===== src/rtl/ram_fifo_ctrl_if.sv =====
// rtl/ram_fifo_ctrl_if.sv - push/pop and external RAM signal bundle for ram_fifo_ctrl (RAM_FIFO_CTRL_ERR_FLAGS_EN adds overflow/underflow)
interface ram_fifo_ctrl_if #(
    parameter int DEPTH      = 64,
    parameter int DATA_WIDTH = 8
);
    localparam int AdrBits = $clog2(DEPTH);
    localparam int CntBits = $clog2(DEPTH + 1);

    logic                  push;
    logic [DATA_WIDTH-1:0] push_data;
    logic                  full;
    logic                  pop;
    logic [DATA_WIDTH-1:0] pop_data;
    logic                  empty;
    logic [CntBits-1:0]    count;
    logic                  ram_we;
    logic [AdrBits-1:0]    ram_w_addr;
    logic [DATA_WIDTH-1:0] ram_w_data;
    logic                  ram_re;
    logic [AdrBits-1:0]    ram_r_addr;
    logic [DATA_WIDTH-1:0] ram_r_data;
`ifdef RAM_FIFO_CTRL_ERR_FLAGS_EN
    logic                  overflow;
    logic                  underflow;
`endif

    modport slave (
        input  push, push_data, pop, ram_r_data,
        output full, pop_data, empty, count,
        output ram_we, ram_w_addr, ram_w_data, ram_re, ram_r_addr
`ifdef RAM_FIFO_CTRL_ERR_FLAGS_EN
        , output overflow, underflow
`endif
    );

    modport master (
        output push, push_data, pop, ram_r_data,
        input  full, pop_data, empty, count,
        input  ram_we, ram_w_addr, ram_w_data, ram_re, ram_r_addr
`ifdef RAM_FIFO_CTRL_ERR_FLAGS_EN
        , input overflow, underflow
`endif
    );
endinterface


===== src/rtl/ram_fifo_ctrl.sv =====
// rtl/ram_fifo_ctrl.sv - FWFT FIFO controller for an external RAM (optional RAM_FIFO_CTRL_ERR_FLAGS_EN sticky error flags)
module ram_fifo_ctrl #(
    parameter int DEPTH      = 64,
    parameter int DATA_WIDTH = 8
) (
    input  logic           clk,
    input  logic           rst,
    ram_fifo_ctrl_if.slave bus
);
    localparam int AdrBits = $clog2(DEPTH);
    localparam int CntBits = $clog2(DEPTH + 1);

    logic [AdrBits-1:0] wr_ptr;
    logic [AdrBits-1:0] rd_ptr;
    logic [CntBits-1:0] cnt;
    logic               full_w;
    logic               empty_w;
    logic               push_acc;
    logic               pop_acc;

    // Explicit wrap so non-power-of-two depths address only valid entries
    function automatic logic [AdrBits-1:0] next_ptr(input logic [AdrBits-1:0] p);
        return (p == AdrBits'(DEPTH - 1)) ? '0 : p + AdrBits'(1);
    endfunction

    // Flags come straight from the count; a push into a full FIFO is refused even
    // alongside a pop, since wr_ptr == rd_ptr would let RAM forwarding corrupt the head
    always_comb begin
        full_w   = (cnt == CntBits'(DEPTH));
        empty_w  = (cnt == '0);
        push_acc = bus.push & ~full_w;
        pop_acc  = bus.pop & ~empty_w;
    end

    assign bus.full       = full_w;
    assign bus.empty      = empty_w;
    assign bus.count      = cnt;
    assign bus.ram_we     = push_acc;
    assign bus.ram_w_addr = wr_ptr;
    assign bus.ram_w_data = bus.push_data;
    assign bus.ram_re     = ~empty_w;
    assign bus.ram_r_addr = rd_ptr;
    assign bus.pop_data   = bus.ram_r_data;

    // Pointer and occupancy bookkeeping for accepted requests
    always_ff @(posedge clk) begin
        if (rst) begin
            wr_ptr <= '0;
            rd_ptr <= '0;
            cnt    <= '0;
        end else begin
            if (push_acc) wr_ptr <= next_ptr(wr_ptr);
            if (pop_acc)  rd_ptr <= next_ptr(rd_ptr);
            case ({push_acc, pop_acc})
                2'b10:   cnt <= cnt + CntBits'(1);
                2'b01:   cnt <= cnt - CntBits'(1);
                default: cnt <= cnt;
            endcase
        end
    end

`ifdef RAM_FIFO_CTRL_ERR_FLAGS_EN
    logic overflow_q;
    logic underflow_q;

    // Sticky record of any refused push or pop, held until reset
    always_ff @(posedge clk) begin
        if (rst) begin
            overflow_q  <= 1'b0;
            underflow_q <= 1'b0;
        end else begin
            if (bus.push & full_w) overflow_q  <= 1'b1;
            if (bus.pop & empty_w) underflow_q <= 1'b1;
        end
    end

    assign bus.overflow  = overflow_q;
    assign bus.underflow = underflow_q;
`endif
endmodule


===== src/flat_wrapper.sv =====
// flat-port wrapper written by rule: the top's interface ports become plain ports
module ram_fifo_ctrl_flat 
#(
    parameter int DEPTH      = 64,
    parameter int DATA_WIDTH = 8
)
  (clk, rst, bus_push, bus_push_data, bus_pop, bus_ram_r_data, bus_full, bus_pop_data, bus_empty, bus_count, bus_ram_we, bus_ram_w_addr, bus_ram_w_data, bus_ram_re, bus_ram_r_addr);
  ram_fifo_ctrl_if #(.DEPTH(DEPTH), .DATA_WIDTH(DATA_WIDTH)) bus_i ();
  input  logic clk;
  input  logic rst;
  input wire logic [$bits(bus_i.push)-1:0] bus_push;
  input wire logic [$bits(bus_i.push_data)-1:0] bus_push_data;
  input wire logic [$bits(bus_i.pop)-1:0] bus_pop;
  input wire logic [$bits(bus_i.ram_r_data)-1:0] bus_ram_r_data;
  output wire logic [$bits(bus_i.full)-1:0] bus_full;
  output wire logic [$bits(bus_i.pop_data)-1:0] bus_pop_data;
  output wire logic [$bits(bus_i.empty)-1:0] bus_empty;
  output wire logic [$bits(bus_i.count)-1:0] bus_count;
  output wire logic [$bits(bus_i.ram_we)-1:0] bus_ram_we;
  output wire logic [$bits(bus_i.ram_w_addr)-1:0] bus_ram_w_addr;
  output wire logic [$bits(bus_i.ram_w_data)-1:0] bus_ram_w_data;
  output wire logic [$bits(bus_i.ram_re)-1:0] bus_ram_re;
  output wire logic [$bits(bus_i.ram_r_addr)-1:0] bus_ram_r_addr;
  assign bus_i.push = bus_push;
  assign bus_i.push_data = bus_push_data;
  assign bus_i.pop = bus_pop;
  assign bus_i.ram_r_data = bus_ram_r_data;
  assign bus_full = bus_i.full;
  assign bus_pop_data = bus_i.pop_data;
  assign bus_empty = bus_i.empty;
  assign bus_count = bus_i.count;
  assign bus_ram_we = bus_i.ram_we;
  assign bus_ram_w_addr = bus_i.ram_w_addr;
  assign bus_ram_w_data = bus_i.ram_w_data;
  assign bus_ram_re = bus_i.ram_re;
  assign bus_ram_r_addr = bus_i.ram_r_addr;
  ram_fifo_ctrl #(.DEPTH(DEPTH), .DATA_WIDTH(DATA_WIDTH)) u_core (.clk(clk), .rst(rst), .bus(bus_i));
endmodule

===== config.mk =====
export PLATFORM = asap7
export DESIGN_NAME = ram_fifo_ctrl_flat
export DESIGN_NICKNAME = d
export VERILOG_FILES = /design/src/rtl/ram_fifo_ctrl_if.sv /design/src/rtl/ram_fifo_ctrl.sv /design/src/flat_wrapper.sv
export SDC_FILE = /design/constraint.sdc
export NUM_CORES = 1
export LEC_CHECK = 0
export BUFFER_PORTS_ARGS = -buffer_cell BUFx4_ASAP7_75t_R
export CELL_PAD_IN_SITES_DETAIL_PLACEMENT = 0
export CELL_PAD_IN_SITES_GLOBAL_PLACEMENT = 2
export CORE_MARGIN = 1
export CORE_UTILIZATION = 29
export CORNER = TC
export DETAILED_ROUTE_END_ITERATION = 7
export GPL_TIMING_DRIVEN = 1
export PLACE_DENSITY_LB_ADDON = 0.2
export SLEW_MARGIN = 20
export SYNTH_ARGS = -nofsm -noshare
export SYNTH_HDL_FRONTEND = slang
export SYNTH_SLANG_ARGS = --single-unit

===== constraint.sdc =====
# times in ps, capacitances in fF
create_clock -name clk -period 409 [get_ports clk]
set_input_delay 81.8 -clock clk [delete_from_list [all_inputs] [get_ports clk]]
set_output_delay 81.8 -clock clk [all_outputs]
set_load 1 [all_outputs]

* Word-level counts from Yosys, hierarchy flattened
Index checks and enable logic that the tools add are counted.
** Storage, ports and cells
- Word-level logic and storage cells :: 21
- Output and inout port bits :: 39
- Bits in registers :: 19
** Cells by class
- Add/subtract/negate cells :: 4
- Equal/unequal tests :: 5
- Reduce and logical (&&, ||, !) cells :: 2
- Mux-type cells :: 3
- Bitwise operators :: 4
** Operators with widths (count)
- 7-bit one-hot mux with 2 select lines :: 1
- 6-bit by 1-bit adder with 6-bit output (second input constant) :: 2
- 6-bit == test (second input constant) :: 2
- 6-bit two-way mux :: 2
- 7-bit by 1-bit adder with 7-bit output (second input constant) :: 1
- 7-bit == test (second input constant) :: 1
- 7-bit zero test :: 1
- 7-bit by 1-bit subtractor with 7-bit output (second input constant) :: 1
- 1-bit AND :: 2
- 2-bit by 1-bit == test with 1-bit output (second input constant) :: 1
- 2-bit == test (second input constant) :: 1
- 1-bit inverter :: 2
- 2-bit nonzero test :: 1

* Depth between registers and ports, before layout
Gate-level depths: netlist of run 1.
- Word-level depth :: 5
- Depth in mapped cells :: 11
- Gate-level depth less buffers :: 9

* Worst setup path before layout of run 1
Ideal clock, no wire load.
- Path type :: flip-flop to flip-flop
- Start point :: reg u_core.cnt[3], in the netlist u_core.bus.count[3]
- End point :: reg u_core.cnt[6], in the netlist u_core.bus.count[6]
- Stages on the path, launching flop included :: 12
- Setup slack :: 43.1 ps
- Period minus slack after synthesis :: 365.9 ps
- Data required time :: 392.0 ps
- Buffers on the path :: 2
- Setup time :: 17.0 ps
- Arrival time :: 348.9 ps
- Cells stage by stage :: DFFHQNx1 -> BUFx4f -> AND3x1 -> AO21x1 -> BUFx3 -> AND2x2 -> FAx1 -> OR3x1 -> OR3x1 -> AOI21x1 -> OA211x2 -> AO21x2
** Between the ends
- Longest elaborated chain between the ends :: 5
** RTL lines
- start: declaration :: RTL line ram_fifo_ctrl.sv:15 : logic [CntBits-1:0] cnt;
- start signal: assignment :: RTL line ram_fifo_ctrl.sv:55 : 2'b10: cnt <= cnt + CntBits'(1);
- start signal: assignment :: RTL line ram_fifo_ctrl.sv:56 : 2'b01: cnt <= cnt - CntBits'(1);
- start signal: assignment :: RTL line ram_fifo_ctrl.sv:57 : default: cnt <= cnt;
- parallel branches: the longest is 5 deep, another holds 7-bit by 1-bit subtractor with 7-bit output
Several ways; the timed one is not identified.
A chain may end at the register's enable or synchronous reset.

* Final worst setup path of run 1
- Start point :: reg u_core.cnt[2], in the netlist u_core.bus.count[2]
- End point :: reg u_core.cnt[6], in the netlist u_core.bus.count[6]
The elaborated chain is that of the path after synthesis.

==> flow_metrics.py, run 1 <==
metrics = {
    "cells_and_area": {
        "final_common_cell": "BUFx4",
        "post-route-util_pct": 35.2,
        "nFillCells": 324,
        "ff_latch_area_sq_um": 5.54,
        "multi_input_area_sq_um": 10.1,
        "final_cell_mix": "BUFx4, INVx1, DFFHQNx1",
        "synthToLayoutAreaGrowth_pct": 18.0,
        "fin_nets": 193,
        "drive_above_1_share_pct": 40.4,
        "antenna_cells": 0,
    },
    "timing": {
        "tns_ps": 0,
        "setup_viol": 0,
        "finalMaxSlewViolations": 0,
        "worstMarginPinSlew_ps": 126,
        "max_slew_margin_pct": 60.6,
        "rsz0062_at_grt": "false",
        "post-route-period-util_pct": 83.9,
        "clock_skew_ps": 3.41,
        "finalHoldViolCount": 0,
        "max_freq_mhz": 2910,
        "post-route-min-period_ps": 343,
    },
    "power_and_ir_drop": {
        "cellLeakagePower_nw": 20.7,
        "peakVddDrop_uv": 2970,
        "power.density_nw_per_um2": 14100,
        "p_total_mw": 0.309,
    },
    "die": {
        "pin_count": 59,
        "die_w_um": 10.0,
        "start_util_pct": 29.8,
        "die_h_um": 10.0,
        "core_sq_um": 62.2,
        "dieArea_sq_um": 99.9,
        "num_rows": 29,
    },
    "route": {
        "drt-total-wl_um": 387,
        "wl_per_cell_um": 1.69,
        "dr.pass1.iters": 2,
        "viasPerCell": 5.77,
        "drc": 0,
        "vias": 1321,
        "postRouteAntennaNets": 0,
        "first_iter_violations": 34,
    },
    "place": {
        "place.port_buffers": 26,
        "hpwl_um": 313,
        "place_congestion": 0.499,
    },
    "cts": {
        "postCtsSetupBuffers": 0,
        "cts_resized": 0,
        "cts_made_buffers": 3,
        "cts_tree": "built",
        "ctsHoldBuffers": 0,
        "clk_path_buf_depth": 2,
        "htree_levels": 1,
        "clkLatencyLatePin_ps": 46,
        "cts_root_buf": "BUFx2",
        "cts.sinks": 19,
        "clk_pin_slew_ps": 35,
    },
    "hold_path": {
        "hold_path_startpoint": "u_core.bus.ram_w_addr[3]",
        "whs_path_depth": 2,
        "min_delay_worst_endpoint": "u_core.bus.ram_w_addr[3]",
        "hold_class": "flip-flop to flip-flop",
    },
    "logic_synthesis": {
        "syn_avg_cell_area_sq_um": 0.117,
        "synth_area_sq_um": 18.5,
        "synthDistinctLibCells": 33,
        "syn-num-nets": 179,
        "synthCells": 158,
        "synth-seq-area-share_pct": 29.9,
        "synth-seq-cells": 19,
        "async_flop_share_pct": 0,
        "synth_flop_cell": "DFFHQNx1",
        "yosys_warnings": 1,
    },
    "grt": {
        "grt-ovfl-total": 0,
        "grt_pass1_wl_um": 632,
        "grt_max_degree": 19,
        "grt_util_all_layers_pct": 5.00,
        "grt_pass1_vias": 1353,
    },
    "run": {
        "maxCapViolCount": 0,
    },
    "worst_setup_path": {
        "cp-start-kind": "flip-flop",
        "crit_chain": "AND3x4, AO21x1, AND2x2, FAx1, OR3x1, OR3x1, AOI21x1, OA211x2, AO21x2",
        "crit_required_ps": 449,
        "path_max_fanout": 8,
        "crit_buf_inv": 0,
        "crit_path_max_incr_delay_ps": 82,
        "cp_top_family": "simple AND/OR/NAND/NOR gates",
        "r2r_start": "u_core.bus.count[2]",
        "cp_common_cell": "OR3x1",
        "worstSetupEndpointType": "flip-flop",
        "crit_arrival_ps": 383,
        "worst-setup-path-type": "flip-flop to flip-flop",
        "reg2reg_depth": 9,
        "rrSetupSlack_ps": 66,
        "crit_path_top_delay_cell": "DFFHQNx1",
        "rr_endpoint": "u_core.bus.count[6]",
    },
    "status": {
        "outcome": "completed",
    },
}
==> cell families (layout without fill, tap and decap cells) <==
kind of cell,count (synthesis),after routing,share of synthesized area [%]
compound gates,28,28,18.4
xor+xnor,5,5,4.32
fa+ha+maj,1,1,1.10
buf+inv,48,61,15.7
flops,19,19,29.9
simple gates,57,57,30.6
==> worst min-delay path: stages, from the launching register on <==
cell      delay [ps]
DFFHQNx1          62
NAND2x1           11
AND3x1            16
==> metal layers <==
metal	wire (um)	vias up	GRT usage (%)
M7	0	-	0
M6	0	0	0.132
M5	26	2	2.61
M4	35	50	2.34
M3	180	38	9.59
M2	144	695	9.82
M1	-	536	-
==> report_power, final <==
part	switching, mW	internal (mW)	leakage [nW]	total, mW
registers	0.0129	0.0746	4.21	0.0876
clock network	0.0178	0.0100	0.273	0.0278
logic	0.0950	0.0988	16.2	0.194
total	0.126	0.183	20.7	0.309
==> per-stage QoR <==
step | instance area, sq um | worst slack (ps) | instances | hold WS (ps)
after floorplan | 18.5 | 43.1 | 158 | 66.6
after global placement | 21.6 | 57.5 | 225 | 68.9
after detailed placement | 21.6 | 52.2 | 225 | 69.3
after CTS | 21.9 | 66.7 | 229 | 68.6
after global routing | 21.9 | 55.2 | 229 | 68.1
final | 21.9 | 65.9 | 229 | 68.6
==> area by class of cell <==
| class | instances | share of cell area [%] |
|---|---|---|
| Multi-Input combinational cell | 91 | 46.1 |
| Timing Repair Buffer | 32 | 14.5 |
| Clock buffer | 4 | 1.33 |
| Sequential cell | 19 | 25.3 |
| Tap cell | 58 | 7.73 |
| Inverter | 25 | 5.00 |
==> synth_stat cells, drive strengths merged (4+ instances only) <==
library cell	n	share of area [%]
OA211	5	3.1
XNOR2	5	4.3
BUF	23	9.8
AND2	10	4.7
NOR2	4	1.9
DFFHQN	19	30
AND3	14	7.2
AOI21	6	3.8
NAND2	7	3.3
INV	25	5.9
OAI21	6	3.8
OR3	7	3.3
AO21	7	3.5
OR2	4	2.2
==> how the worst max path moves through the flow <==
stage	slack [ps]	depth (start not counted)	endpoint	from
final	66	9	u_core.bus.count[6]	u_core.bus.count[2]
after global routing	55	9	u_core.bus.count[6]	u_core.bus.count[2]
after CTS	67	9	u_core.bus.count[6]	u_core.bus.count[2]
after detailed placement	52	10	u_core.bus.count[6]	bus_push
after global placement	57	10	u_core.bus.count[6]	bus_push
after floorplan	43	11	u_core.bus.count[6]	u_core.bus.count[3]
==> state kept, by name (all words and copies together), names as in the netlist <==
signal and flops:
u_core.bus.count 7, u_core.bus.ram_r_addr 6, u_core.bus.ram_w_addr 6
Note: power is estimated with default switching activity, not from simulation.
==> run 2: changes to the inputs <==
==> constraint.sdc (replaced) <==
# times in ps, capacitances in fF
create_clock -name clk -period 320 [get_ports clk]
set_input_delay 64 -clock clk [delete_from_list [all_inputs] [get_ports clk]]
set_output_delay 64 -clock clk [all_outputs]
set_load 1 [all_outputs]
==> run 2 against run 1 <==
  * Final cell count increased by 7.0%
  * Critical path depth stayed put
  * Global-route usage rose by 0.23 points
  * Clock skew is 0.76 ps higher
  * Register-to-register slack worse by 65 ps
  * Non-clock buffer count up 16
  * Final area is 7.8% higher
  * Sequential share of layout area down 1.8 points
  * First-iteration DRC count is 26% higher
  * Flip-flop and latch count unchanged
  * Critical path type unchanged
  * Largest cell class unchanged
  * Largest power group unchanged
==> flow_metrics.py, run 2 (same netlist as run 1, synthesis figures left out) <==
metrics = {
    "grt": {
        "grt_pass1_wl_um": 657,
        "grt_util_all_layers_pct": 5.23,
        "grt-ovfl-total": 0,
        "grt_pass1_vias": 1360,
        "grt_max_degree": 13,
    },
    "timing": {
        "tns_ps": 0,
        "finalMaxSlewViolations": 0,
        "finalHoldViolCount": 0,
        "max_slew_margin_pct": 79.6,
        "max_freq_mhz": 3140,
        "fin_ws_ps": 1.21,
        "clock_skew_ps": 4.17,
        "post-route-min-period_ps": 319,
        "setup_viol": 0,
        "post-route-period-util_pct": 99.6,
        "rsz0062_at_grt": "true",
        "worstMarginPinSlew_ps": 65.4,
    },
    "cells_and_area": {
        "drive_above_1_share_pct": 46.0,
        "post-route-util_pct": 38.0,
        "synthToLayoutAreaGrowth_pct": 27.2,
        "largest_reg_flops": 7,
        "final_common_cell": "BUFx4",
        "final_cell_mix": "BUFx4, INVx1, BUFx3",
        "fin_nets": 209,
        "nFillCells": 317,
        "antenna_cells": 0,
    },
    "power_and_ir_drop": {
        "cellLeakagePower_nw": 23.5,
        "peakVddDrop_uv": 3100,
        "power.density_nw_per_um2": 18600,
        "p_total_mw": 0.440,
    },
    "worst_setup_path": {
        "crit_required_ps": 361,
        "worstSetupEndpointType": "flip-flop",
        "cp-start-kind": "flip-flop",
        "crit_path_top_delay_cell": "DFFHQNx1",
        "crit_chain": "AND3x4, AO21x1, AND2x4, FAx1, OR3x1, OR3x1, AOI21x1, OA211x2, AO21x2",
        "path_max_fanout": 4,
        "crit_path_max_incr_delay_ps": 71,
        "worst-setup-path-type": "flip-flop to flip-flop",
        "crit_arrival_ps": 360,
        "cp_common_cell": "OR3x1",
    },
    "place": {
        "place.port_buffers": 26,
        "dp_worst_setup_slack_ps": -5.23,
        "hpwl_um": 328,
        "place_congestion": 0.485,
    },
    "cts": {
        "clk_path_buf_depth": 2,
        "clk_pin_slew_ps": 36,
        "clkLatencyLatePin_ps": 48,
        "htree_levels": 1,
        "cts_made_buffers": 3,
        "ctsHoldBuffers": 0,
        "cts_root_buf": "BUFx2",
        "cts_tree": "built",
        "cts.sinks": 19,
    },
    "route": {
        "dr.pass1.iters": 2,
        "viasPerCell": 5.76,
        "vias": 1412,
        "wl_m2_um": 156,
        "route.m4.wl_um": 35,
        "drc": 0,
        "drt-total-wl_um": 407,
        "wl_per_cell_um": 1.66,
        "first_iter_violations": 43,
        "m3_wirelength_um": 189,
        "postRouteAntennaNets": 0,
    },
    "die": {
        "die_h_um": 10.0,
        "pin_count": 59,
        "num_rows": 29,
        "start_util_pct": 29.8,
        "core_sq_um": 62.2,
        "dieArea_sq_um": 99.9,
        "die_w_um": 10.0,
    },
    "hold_path": {
        "hold_class": "input pin to flip-flop",
    },
    "status": {
        "outcome": "completed",
    },
    "run": {
        "maxCapViolCount": 0,
    },
}
[run 2: worst max-delay path, delay by kind of cell, from the launching register on]
family / cells / cell delay, ps
adder cells (fa/ha/maj): 1 / 27
AND/OR/NAND/NOR: 4 / 128
AO/OA/AOI/OAI: 4 / 84
flip-flops: 1 / 71
[run 2: worst paths after layout]
check,startpoint,end,slack [ps],cells after the start
hold / removal,rst,u_core.bus.count[2],50,3
setup / recovery,u_core.bus.count[3],u_core.bus.count[6],1,9
hold reg to reg,u_core.bus.ram_w_addr[4],u_core.bus.ram_w_addr[4],68,2
setup reg to reg,u_core.bus.count[3],u_core.bus.count[6],1,9
[run 2: where the power goes]
| part | switching, mW | leakage (nW) | internal (mW) |
|---|---|---|---|
| sequential | 0.0153 | 4.21 | 0.0954 |
| combinational | 0.130 | 18.8 | 0.152 |
| clock | 0.0239 | 0.512 | 0.0228 |
[run 2: layout make-up]
type / instances / area [sq um] / area share [%]
well taps: 58 / 1.69 / 7.17
multi-input cells: 91 / 10.3 / 43.5
flip-flops and latches: 19 / 5.54 / 23.5
repair buffers: 48 / 4.58 / 19.4
inverters: 25 / 1.09 / 4.64
clock buffers: 4 / 0.423 / 1.79
[run 2: per-stage QoR]
stage          std cells  hold WS [ps]  area (sq um)
5_1_grt              245          49.2          23.6
4_1_cts              240          49.8          23.2
2_1_floorplan        158          66.6          18.9
3_3_place_gp         234          68.7          22.6
6_report             245          50.3          23.6
3_5_place_dp         234          69.3          22.6
[run 2: metal layers]
| layer | GRT usage [%] | vias up | share of wire [%] |
|---|---|---|---|
| M1 | - | 568 | - |
| M6 | 0.132 | 0 | 0 |
| M7 | 0 | - | 0 |
| M4 | 2.51 | 45 | 8.6 |
| M5 | 2.14 | 4 | 5.9 |
| M3 | 10.2 | 57 | 46 |
| M2 | 10.6 | 738 | 38 |
[run 2: timing repair]
item,in CTS,in global routing
setup endpoints to repair,2,5
setup buffers,2,5
pin swaps,2,6
resized for setup,0,0
hold endpoints to repair,0,0
==> run 3: changes to the inputs <==
--- a/config.mk
+++ b/config.mk
@@ -9,7 +9,7 @@
 export CELL_PAD_IN_SITES_DETAIL_PLACEMENT = 0
 export CELL_PAD_IN_SITES_GLOBAL_PLACEMENT = 2
 export CORE_MARGIN = 1
-export CORE_UTILIZATION = 29
+export CORE_UTILIZATION = 31
 export CORNER = TC
 export DETAILED_ROUTE_END_ITERATION = 7
 export GPL_TIMING_DRIVEN = 1
==> constraint.sdc (replaced) <==
# times in ps, capacitances in fF
create_clock -name clk -period 370 [get_ports clk]
set_input_delay 74 -clock clk [delete_from_list [all_inputs] [get_ports clk]]
set_output_delay 74 -clock clk [all_outputs]
set_load 1 [all_outputs]
==> run 3 against run 2 <==
  * Flip-flop and latch count is the same
  * Utilization grew 0.22 points
  * Clock power shrank 13%
  * Wire length shrank 10%
  * Register-to-register slack gained 27 ps
  * First-iteration DRC count grew 19%
  * Maximum frequency shrank 6.7%
  * Final cell count shrank 6.5%
  * Critical path type unchanged
  * Critical endpoint unchanged
  * Largest power group unchanged
==> flow_metrics.py, run 3 (same netlist as run 1, synthesis figures left out) <==
metrics = {
    "power_and_ir_drop": {
        "power.share.sequential_pct": 27.9,
        "p_int_mw": 0.215,
        "p_sw_share_pct": 39.3,
        "cellLeakagePower_nw": 21.2,
        "combPwrFrac_pct": 60.7,
        "switchingPower_mw": 0.139,
        "clkPwrFrac_pct": 11.5,
        "power.density_nw_per_um2": 16000,
        "peakVddDrop_uv": 3410,
    },
    "route": {
        "drt-total-wl_um": 366,
        "drc": 0,
        "first_iter_violations": 51,
        "vias": 1345,
        "wl_m2_um": 156,
        "postRouteAntennaNets": 0,
        "wl_per_cell_um": 1.60,
        "dr.pass1.iters": 2,
        "m3_wirelength_um": 165,
        "route.m4.wl_um": 21,
        "viasPerCell": 5.87,
    },
    "worst_setup_path": {
        "path_max_fanout": 8,
        "r2r_start": "u_core.bus.count[2]",
        "crit_chain": "AND3x4, AO21x1, AND2x2, FAx1, OR3x1, OR3x1, AOI21x1, OA211x2, AO21x2",
        "cp_top_family": "simple AND/OR/NAND/NOR gates",
        "cp-start-kind": "flip-flop",
        "crit_path_max_incr_delay_ps": 82,
        "crit_start": "u_core.bus.count[2]",
        "crit_buf_inv": 0,
        "worstSetupEndpointType": "flip-flop",
        "crit_required_ps": 411,
        "cp_common_cell": "OR3x1",
        "worst-setup-path-type": "flip-flop to flip-flop",
        "crit_arrival_ps": 382,
        "crit_path_top_delay_cell": "DFFHQNx1",
    },
    "cts": {
        "htree_levels": 1,
        "cts_root_buf": "BUFx2",
        "ctsHoldBuffers": 0,
        "cts_resized": 0,
        "postCtsSetupBuffers": 0,
        "cts_made_buffers": 3,
        "clkLatencyLatePin_ps": 47,
        "cts_tree": "built",
        "clk_pin_slew_ps": 36,
        "clk_path_buf_depth": 2,
        "cts.sinks": 19,
    },
    "timing": {
        "max_slew_margin_pct": 62.0,
        "post-route-period-util_pct": 92.4,
        "finalHoldViolCount": 0,
        "finalMaxSlewViolations": 0,
        "max_freq_mhz": 2930,
        "clock_skew_ps": 3.37,
        "rsz0062_at_grt": "false",
        "post-route-min-period_ps": 342,
        "worstMarginPinSlew_ps": 122,
        "tns_ps": 0,
        "setup_viol": 0,
        "holdWs_ps": 61.0,
    },
    "die": {
        "pin_count": 59,
        "dieArea_sq_um": 94.8,
        "core_sq_um": 58.0,
        "start_util_pct": 32.0,
        "die_h_um": 9.73,
        "num_rows": 28,
        "die_w_um": 9.73,
    },
    "grt": {
        "grt_max_degree": 19,
        "grt_pass1_vias": 1304,
        "grt-ovfl-total": 0,
        "grt_pass1_wl_um": 601,
        "grt_util_all_layers_pct": 4.86,
    },
    "cells_and_area": {
        "antenna_cells": 0,
        "fin_nets": 195,
        "drive_above_1_share_pct": 41.0,
        "post-route-util_pct": 38.2,
        "largest_reg_flops": 7,
        "final_common_cell": "BUFx4",
        "final_cell_mix": "BUFx4, INVx1, DFFHQNx1",
        "synthToLayoutAreaGrowth_pct": 19.3,
    },
    "status": {
        "outcome": "completed",
    },
    "run": {
        "maxCapViolCount": 0,
    },
    "place": {
        "place.port_buffers": 26,
        "hpwl_um": 282,
        "place_congestion": 0.485,
    },
    "hold_path": {
        "hold_class": "input pin to flip-flop",
        "hold_path_startpoint": "rst",
    },
}
[run 3: cell types whose count changed in the layout (fill, tap and decap cells not counted)]
cell    delta
BUFx3     -14
AND2x2     +1
AND2x4     -1
AND3x1     +1
AND3x4     -1
[run 3: metal layers]
layer  part of all wire, %  GRT usage [%]
M7                       0              0
M6                    0.27          0.273
M5                     5.5           2.24
M4                     5.7           1.64
M3                      45           9.06
M2                      43           10.6
[run 3: final cells by class]
class	instances	area [sq um]
fill	291	35.8
multi-input combinational	91	10.1
sequential	19	5.54
timing repair buffer	34	3.35
tap	56	1.63
inverter	25	1.09
clock buffer	4	0.423
[run 3: final timing paths]
path	to	slack, ps	depth (start not counted)
worst max-delay path	u_core.bus.count[6]	28	9
worst min-delay path	u_core.bus.count[2]	61	3
worst max register to register	u_core.bus.count[6]	28	9
worst min register to register	u_core.bus.ram_w_addr[4]	68	2
[run 3: power groups by stage]
stage,clock network (mW),logic (mW),registers (mW)
final,0.0407,0.215,0.0987
after global routing,0.0427,0.225,0.0999
after CTS,0.0408,0.217,0.0987
after detailed placement,0,0.216,0.102
after global placement,0,0.216,0.102
after floorplan,0,0.166,0.0985
[run 3: metrics by stage]
step | power (mW) | worst slack (ps) | cells | cell area, sq um
floorplan | 0.265 | 4.14 | 158 | 18.5
global placement | 0.318 | 33.3 | 225 | 21.7
detailed placement | 0.318 | 25.5 | 225 | 21.7
CTS | 0.357 | 27.3 | 229 | 22.1
global route | 0.368 | 15.3 | 229 | 22.1
finish | 0.354 | 28.3 | 229 | 22.1
[run 3: worst register-to-register path: cells and delay by family, from the launching register on]
kind                     cells  stage delay [ps]
AND/OR/NAND/NOR              4              140
AO/OA/AOI/OAI                4               85
adder cells (fa/ha/maj)      1               28
flip-flops                   1               82
